==> config.mk <==
export PLATFORM = asap7
export DESIGN_NAME = adder_share_arbiter
export DESIGN_NICKNAME = d
export VERILOG_FILES = /design/src/rtl/adder_share_arbiter.sv
export SDC_FILE = /design/constraint.sdc
export NUM_CORES = 1
export LEC_CHECK = 0
export BUFFER_PORTS_ARGS = -buffer_cell BUFx3_ASAP7_75t_R
export CORE_MARGIN = 1
export CORE_UTILIZATION = 30
export CORNER = BC
export CTS_CLUSTER_DIAMETER = 10
export DETAILED_ROUTE_END_ITERATION = 8
export GPL_TIMING_DRIVEN = 1
export PLACE_DENSITY = 0.57
export SETUP_SLACK_MARGIN = 40.0
export SLEW_MARGIN = 5
export SYNTH_ARGS = -nofsm -noshare
export SYNTH_HDL_FRONTEND = slang
export SYNTH_SLANG_ARGS = --single-unit
export TNS_END_PERCENT = 50
==> constraint.sdc <==
# times in ps, capacitances in fF
create_clock -name clk -period 220 [get_ports clk]
set_input_delay 44 -clock clk [delete_from_list [all_inputs] [get_ports clk]]
set_output_delay 44 -clock clk [all_outputs]
set_load 2 [all_outputs]
==> src/rtl/adder_share_arbiter.sv <==
// Round-robin arbiter sharing one registered adder among NUM_REQ requesters.
// Optional statistics counters are enabled with `define ADDER_ARB_STATS_EN.
module adder_share_arbiter #(
  parameter int NUM_REQ = 4,
  parameter int WIDTH   = 4,
  parameter int ADD_LAT = 1
) (
  input  logic                     clk,
  input  logic                     rst_n,
  input  logic [NUM_REQ-1:0]       req_valid,
  input  logic [NUM_REQ*WIDTH-1:0] req_a,
  input  logic [NUM_REQ*WIDTH-1:0] req_b,
  output logic [NUM_REQ-1:0]       req_ready,
  output logic [WIDTH-1:0]         add_a,
  output logic [WIDTH-1:0]         add_b,
  input  logic [WIDTH:0]           add_sum,
  output logic [NUM_REQ-1:0]       resp_valid,
  output logic [WIDTH:0]           resp_sum,
  output logic                     busy
`ifdef ADDER_ARB_STATS_EN
  ,
  output logic [15:0]              ops_count,
  output logic [15:0]              conflict_count
`endif
);

  localparam int unsigned PW = $clog2(NUM_REQ);
  localparam int unsigned CW = $clog2(ADD_LAT + 1);

  typedef enum logic [1:0] {IDLE, WAIT, CAPTURE} state_t;

  state_t        state;
  logic [PW-1:0] rr_ptr;
  logic [CW-1:0] cnt;
  logic [PW-1:0] grant_idx;
  logic          grant_found;
  logic          accept;

  // Index base+off reduced modulo NUM_REQ (off never exceeds NUM_REQ).
  function automatic logic [PW-1:0] wrap_add(input logic [PW-1:0] base, input int unsigned off);
    int unsigned s;
    s = 32'(base) + off;
    if (s >= 32'(NUM_REQ)) s = s - 32'(NUM_REQ);
    return PW'(s);
  endfunction

  always_comb begin
    grant_found = 1'b0;
    grant_idx   = '0;
    for (int unsigned k = 1; k <= 32'(NUM_REQ); k++) begin
      if (!grant_found && req_valid[wrap_add(rr_ptr, k)]) begin
        grant_found = 1'b1;
        grant_idx   = wrap_add(rr_ptr, k);
      end
    end
  end

  assign accept = (state == IDLE) && grant_found;

  always_comb begin
    req_ready = '0;
    if (accept) req_ready[grant_idx] = 1'b1;
  end

  assign busy = (state != IDLE);

  always_ff @(posedge clk or negedge rst_n) begin
    if (!rst_n) begin
      state      <= IDLE;
      rr_ptr     <= PW'(NUM_REQ - 1);
      cnt        <= '0;
      add_a      <= '0;
      add_b      <= '0;
      resp_valid <= '0;
      resp_sum   <= '0;
    end else begin
      resp_valid <= '0;
      case (state)
        IDLE: begin
          if (accept) begin
            add_a  <= req_a[grant_idx*WIDTH +: WIDTH];
            add_b  <= req_b[grant_idx*WIDTH +: WIDTH];
            rr_ptr <= grant_idx;
            cnt    <= CW'(ADD_LAT);
            state  <= WAIT;
          end
        end
        WAIT: begin
          cnt <= cnt - 1'b1;
          if (cnt == CW'(1)) state <= CAPTURE;
        end
        CAPTURE: begin
          resp_sum           <= add_sum;
          resp_valid[rr_ptr] <= 1'b1;
          state              <= IDLE;
        end
        default: state <= IDLE;
      endcase
    end
  end

`ifdef ADDER_ARB_STATS_EN
  always_ff @(posedge clk or negedge rst_n) begin
    if (!rst_n) begin
      ops_count      <= '0;
      conflict_count <= '0;
    end else begin
      if (state == CAPTURE && ops_count != '1) ops_count <= ops_count + 1'b1;
      if (accept && ($countones(req_valid) > 1) && conflict_count != '1)
        conflict_count <= conflict_count + 1'b1;
    end
  end
`endif

endmodule
==> impl_metrics.yaml <==
critical_path:
  critPathLaunchType: "flip-flop"
  cp-startpoint: "rr_ptr[0]$_DFFE_PN1P_"
  rr_startpoint: "rr_ptr[0]$_DFFE_PN1P_"
  critPathMaxFanout: 5
  end_kind: "output port"
  critical_path_required_ps: 176
  setup.worst_path.class: "flip-flop to output port"
  worstPathArrival_ps: 188
cts:
  cts_buffers: 3
  cts-root-buf: "BUFx2"
  cts_sinks: 22
  clkSlewWorstSetupHoldPaths_ps: 30
  cts_tree: "done"
  clock_path_buffers: 2
  cts_max_level: 1
  clock_latency_ps: 35
sta:
  max-slew-margin-rel: 0.753
  worst_slack_ps: -11.7
  tns_ps: -44.7
  drv_slew: 0
  fin_skew_ps: 2.38
  tightest_slew_ps: 79.1
  period_share: 1.05
  max_freq_ghz: 4.32
  min_period_ps: 232
  finalSetupViolCount: 4
  hold_violations: 0
  rsz0062_at_grt: "yes"
detailed_routing:
  wl_per_cell_um: 1.57
  route.detailed.drc: 0
  detail-route-antenna-nets: 0
  drtPass1Iterations: 3
  finalWirelength_um: 470
  vias_per_cell: 5.51
  drtIter0Drc: 56
  vias: 1647
die:
  die_area_sq_um: 104
  die_h_um: 10.2
  rows: 30
  dieWidth_um: 10.2
  io_pins: 65
  start_util: 0.305
  core_area_sq_um: 66.0
finish:
  mostFrequentLayoutCells: "BUFx3 (70), INVx1 (23), DFFASRHQNx1 (22), TIEHIx1 (22), NOR2x1 (17)"
  layout_commonest_cell: "BUFx3"
  multi_input_area_sq_um: 9.61
  seq_area_sq_um: 8.34
  diodes: 0
  final_area_sq_um: 29.0
  drive_above_1_share: 0.481
  fillCellCount: 361
  areaGrowthSynthToFinish_pct: 44.4
  instances_no_fill: 299
  fin_nets: 283
synth:
  synth_fa_ha_area_frac: 0
  ys.warnings.count: 1
  yosysUniqueCellTypes: 29
  ys_seq_area_frac: 0.414
  ys_async_sr_fraction: 1.00
  avgSynthCellArea_sq_um: 0.137
  synth_cells: 147
  synth_xor_area_frac: 0
  synth_comb_area_leader: "simple AND/OR/NAND/NOR gates"
  synth-main-ff-cell: "DFFASRHQNx1"
  synth_area_sq_um: 20.1
  synth_seq_cells: 22
  synth-compound-area-share: 0.219
  synth_simple_gate_area_frac: 0.259
global_routing:
  track_usage: 0.0565
  grt_pass1_vias: 1621
  grt_max_degree: 23
  grt_pass1_wl_um: 744
  grt_remaining_overflow: 0
place:
  dp_cells: 290
  gp_congestion: 0.529
  place_hpwl_um: 360
  placed_cell_area_sq_um: 27.9
  portBuffers: 64
  dp_slack_ps: 14.4
pwr:
  p_leak_nw: 15.3
  power_density_nw_per_um2: 33600
  vdd_drop_max_mv: 5.25
min_path:
  hp-class: "primary input to asynchronous set/reset pin"
run:
  drv_cap: 0
status:
  violations: "negative setup slack"
  status: "finished with violations"
cells by family (layout without fill, tap and decap cells):
group / after synthesis / after routing
simple gates: 53 / 53
compound gates: 38 / 38
flops: 22 / 22
other cells: 1 / 22
buf+inv: 33 / 104
cells in the mapped netlist (2+ instances only):
cell type | instances | area, sq um
INVx1 | 24 | 1.05
DFFASRHQNx1 | 22 | 8.34
NOR2x1 | 17 | 1.49
AO21x1 | 15 | 1.31
AND2x2 | 11 | 0.962
AND3x1 | 9 | 0.787
AO32x1 | 9 | 1.05
AND4x2 | 8 | 0.933
AO221x2 | 7 | 1.12
BUFx6f | 3 | 0.437
BUFx2 | 2 | 0.146
BUFx3 | 2 | 0.175
OR2x2 | 2 | 0.175
final timing paths:
check	to	slack [ps]	cells after the start
worst max-delay path	req_ready[3]	-12	6
worst min-delay path	resp_valid[1]$_DFF_PN0_	7	1
worst max register to register	add_b[3]$_DFFE_PN0P_	19	7
worst min register to register	state[0]$_DFFE_PN0P_	46	1
max in group asynchronous	rr_ptr[0]$_DFFE_PN1P_	182	1
min in group clk	resp_sum[1]$_DFFE_PN0P_	17	2
worst max-delay path, stage by stage, from the launching register on:
cell and delay [ps]:
DFFASRHQNx1 59, AO22x2 25, NAND2x2 8, BUFx6f 15, NAND3x2 11, AND3x1 19
BUFx3 14
layout make-up:
cell class | instances | share of cell area
tap | 60 | 0.0602
inverter | 25 | 0.0387
tie | 22 | 0.0331
clock inverter | 1 | 0.00251
multi-input combinational | 91 | 0.331
clock buffer | 3 | 0.00753
timing repair buffer | 75 | 0.240
sequential | 22 | 0.287
timing repair:
item / in CTS / in global routing
setup buffers: 5 / 0
endpoints found under the setup margin: 12 / 12
pin swaps: 16 / 12
resized for setup: 6 / 0
hold buffers: 0 / 0
report_power, final:
group	switching [mW]	internal [mW]	total [mW]
logic	0.284	0.336	0.619
clock network	0.0494	0.0214	0.0708
registers	0.0527	0.234	0.287
per-layer routing:
| layer | up-vias | track usage | wire (um) |
|---|---|---|---|
| M1 | 671 | - | - |
| M2 | 861 | 0.115 | 172 |
| M3 | 93 | 0.107 | 212 |
| M4 | 22 | 0.0407 | 67 |
| M5 | 0 | 0.0147 | 18 |
| M6 | 0 | 0 | 0 |
| M7 | - | 0 | 0 |
state kept, by name, indices dropped and copies added, names as in the netlist:
name        flops
rr_ptr          2
resp_valid      4
add_a           4
resp_sum        5
add_b           4
state           2
cnt             1
through the flow:
stage          hold slack, ps  utilization  power [mW]
3_3_place_gp             44.9        0.423       0.872
3_5_place_dp             44.9        0.423       0.873
4_1_cts                  7.81        0.440       0.984
6_report                 6.98        0.440       0.977
5_1_grt                  6.71        0.440        1.01
2_1_floorplan            18.2            -       0.713
(Power assumes the default switching activity.)
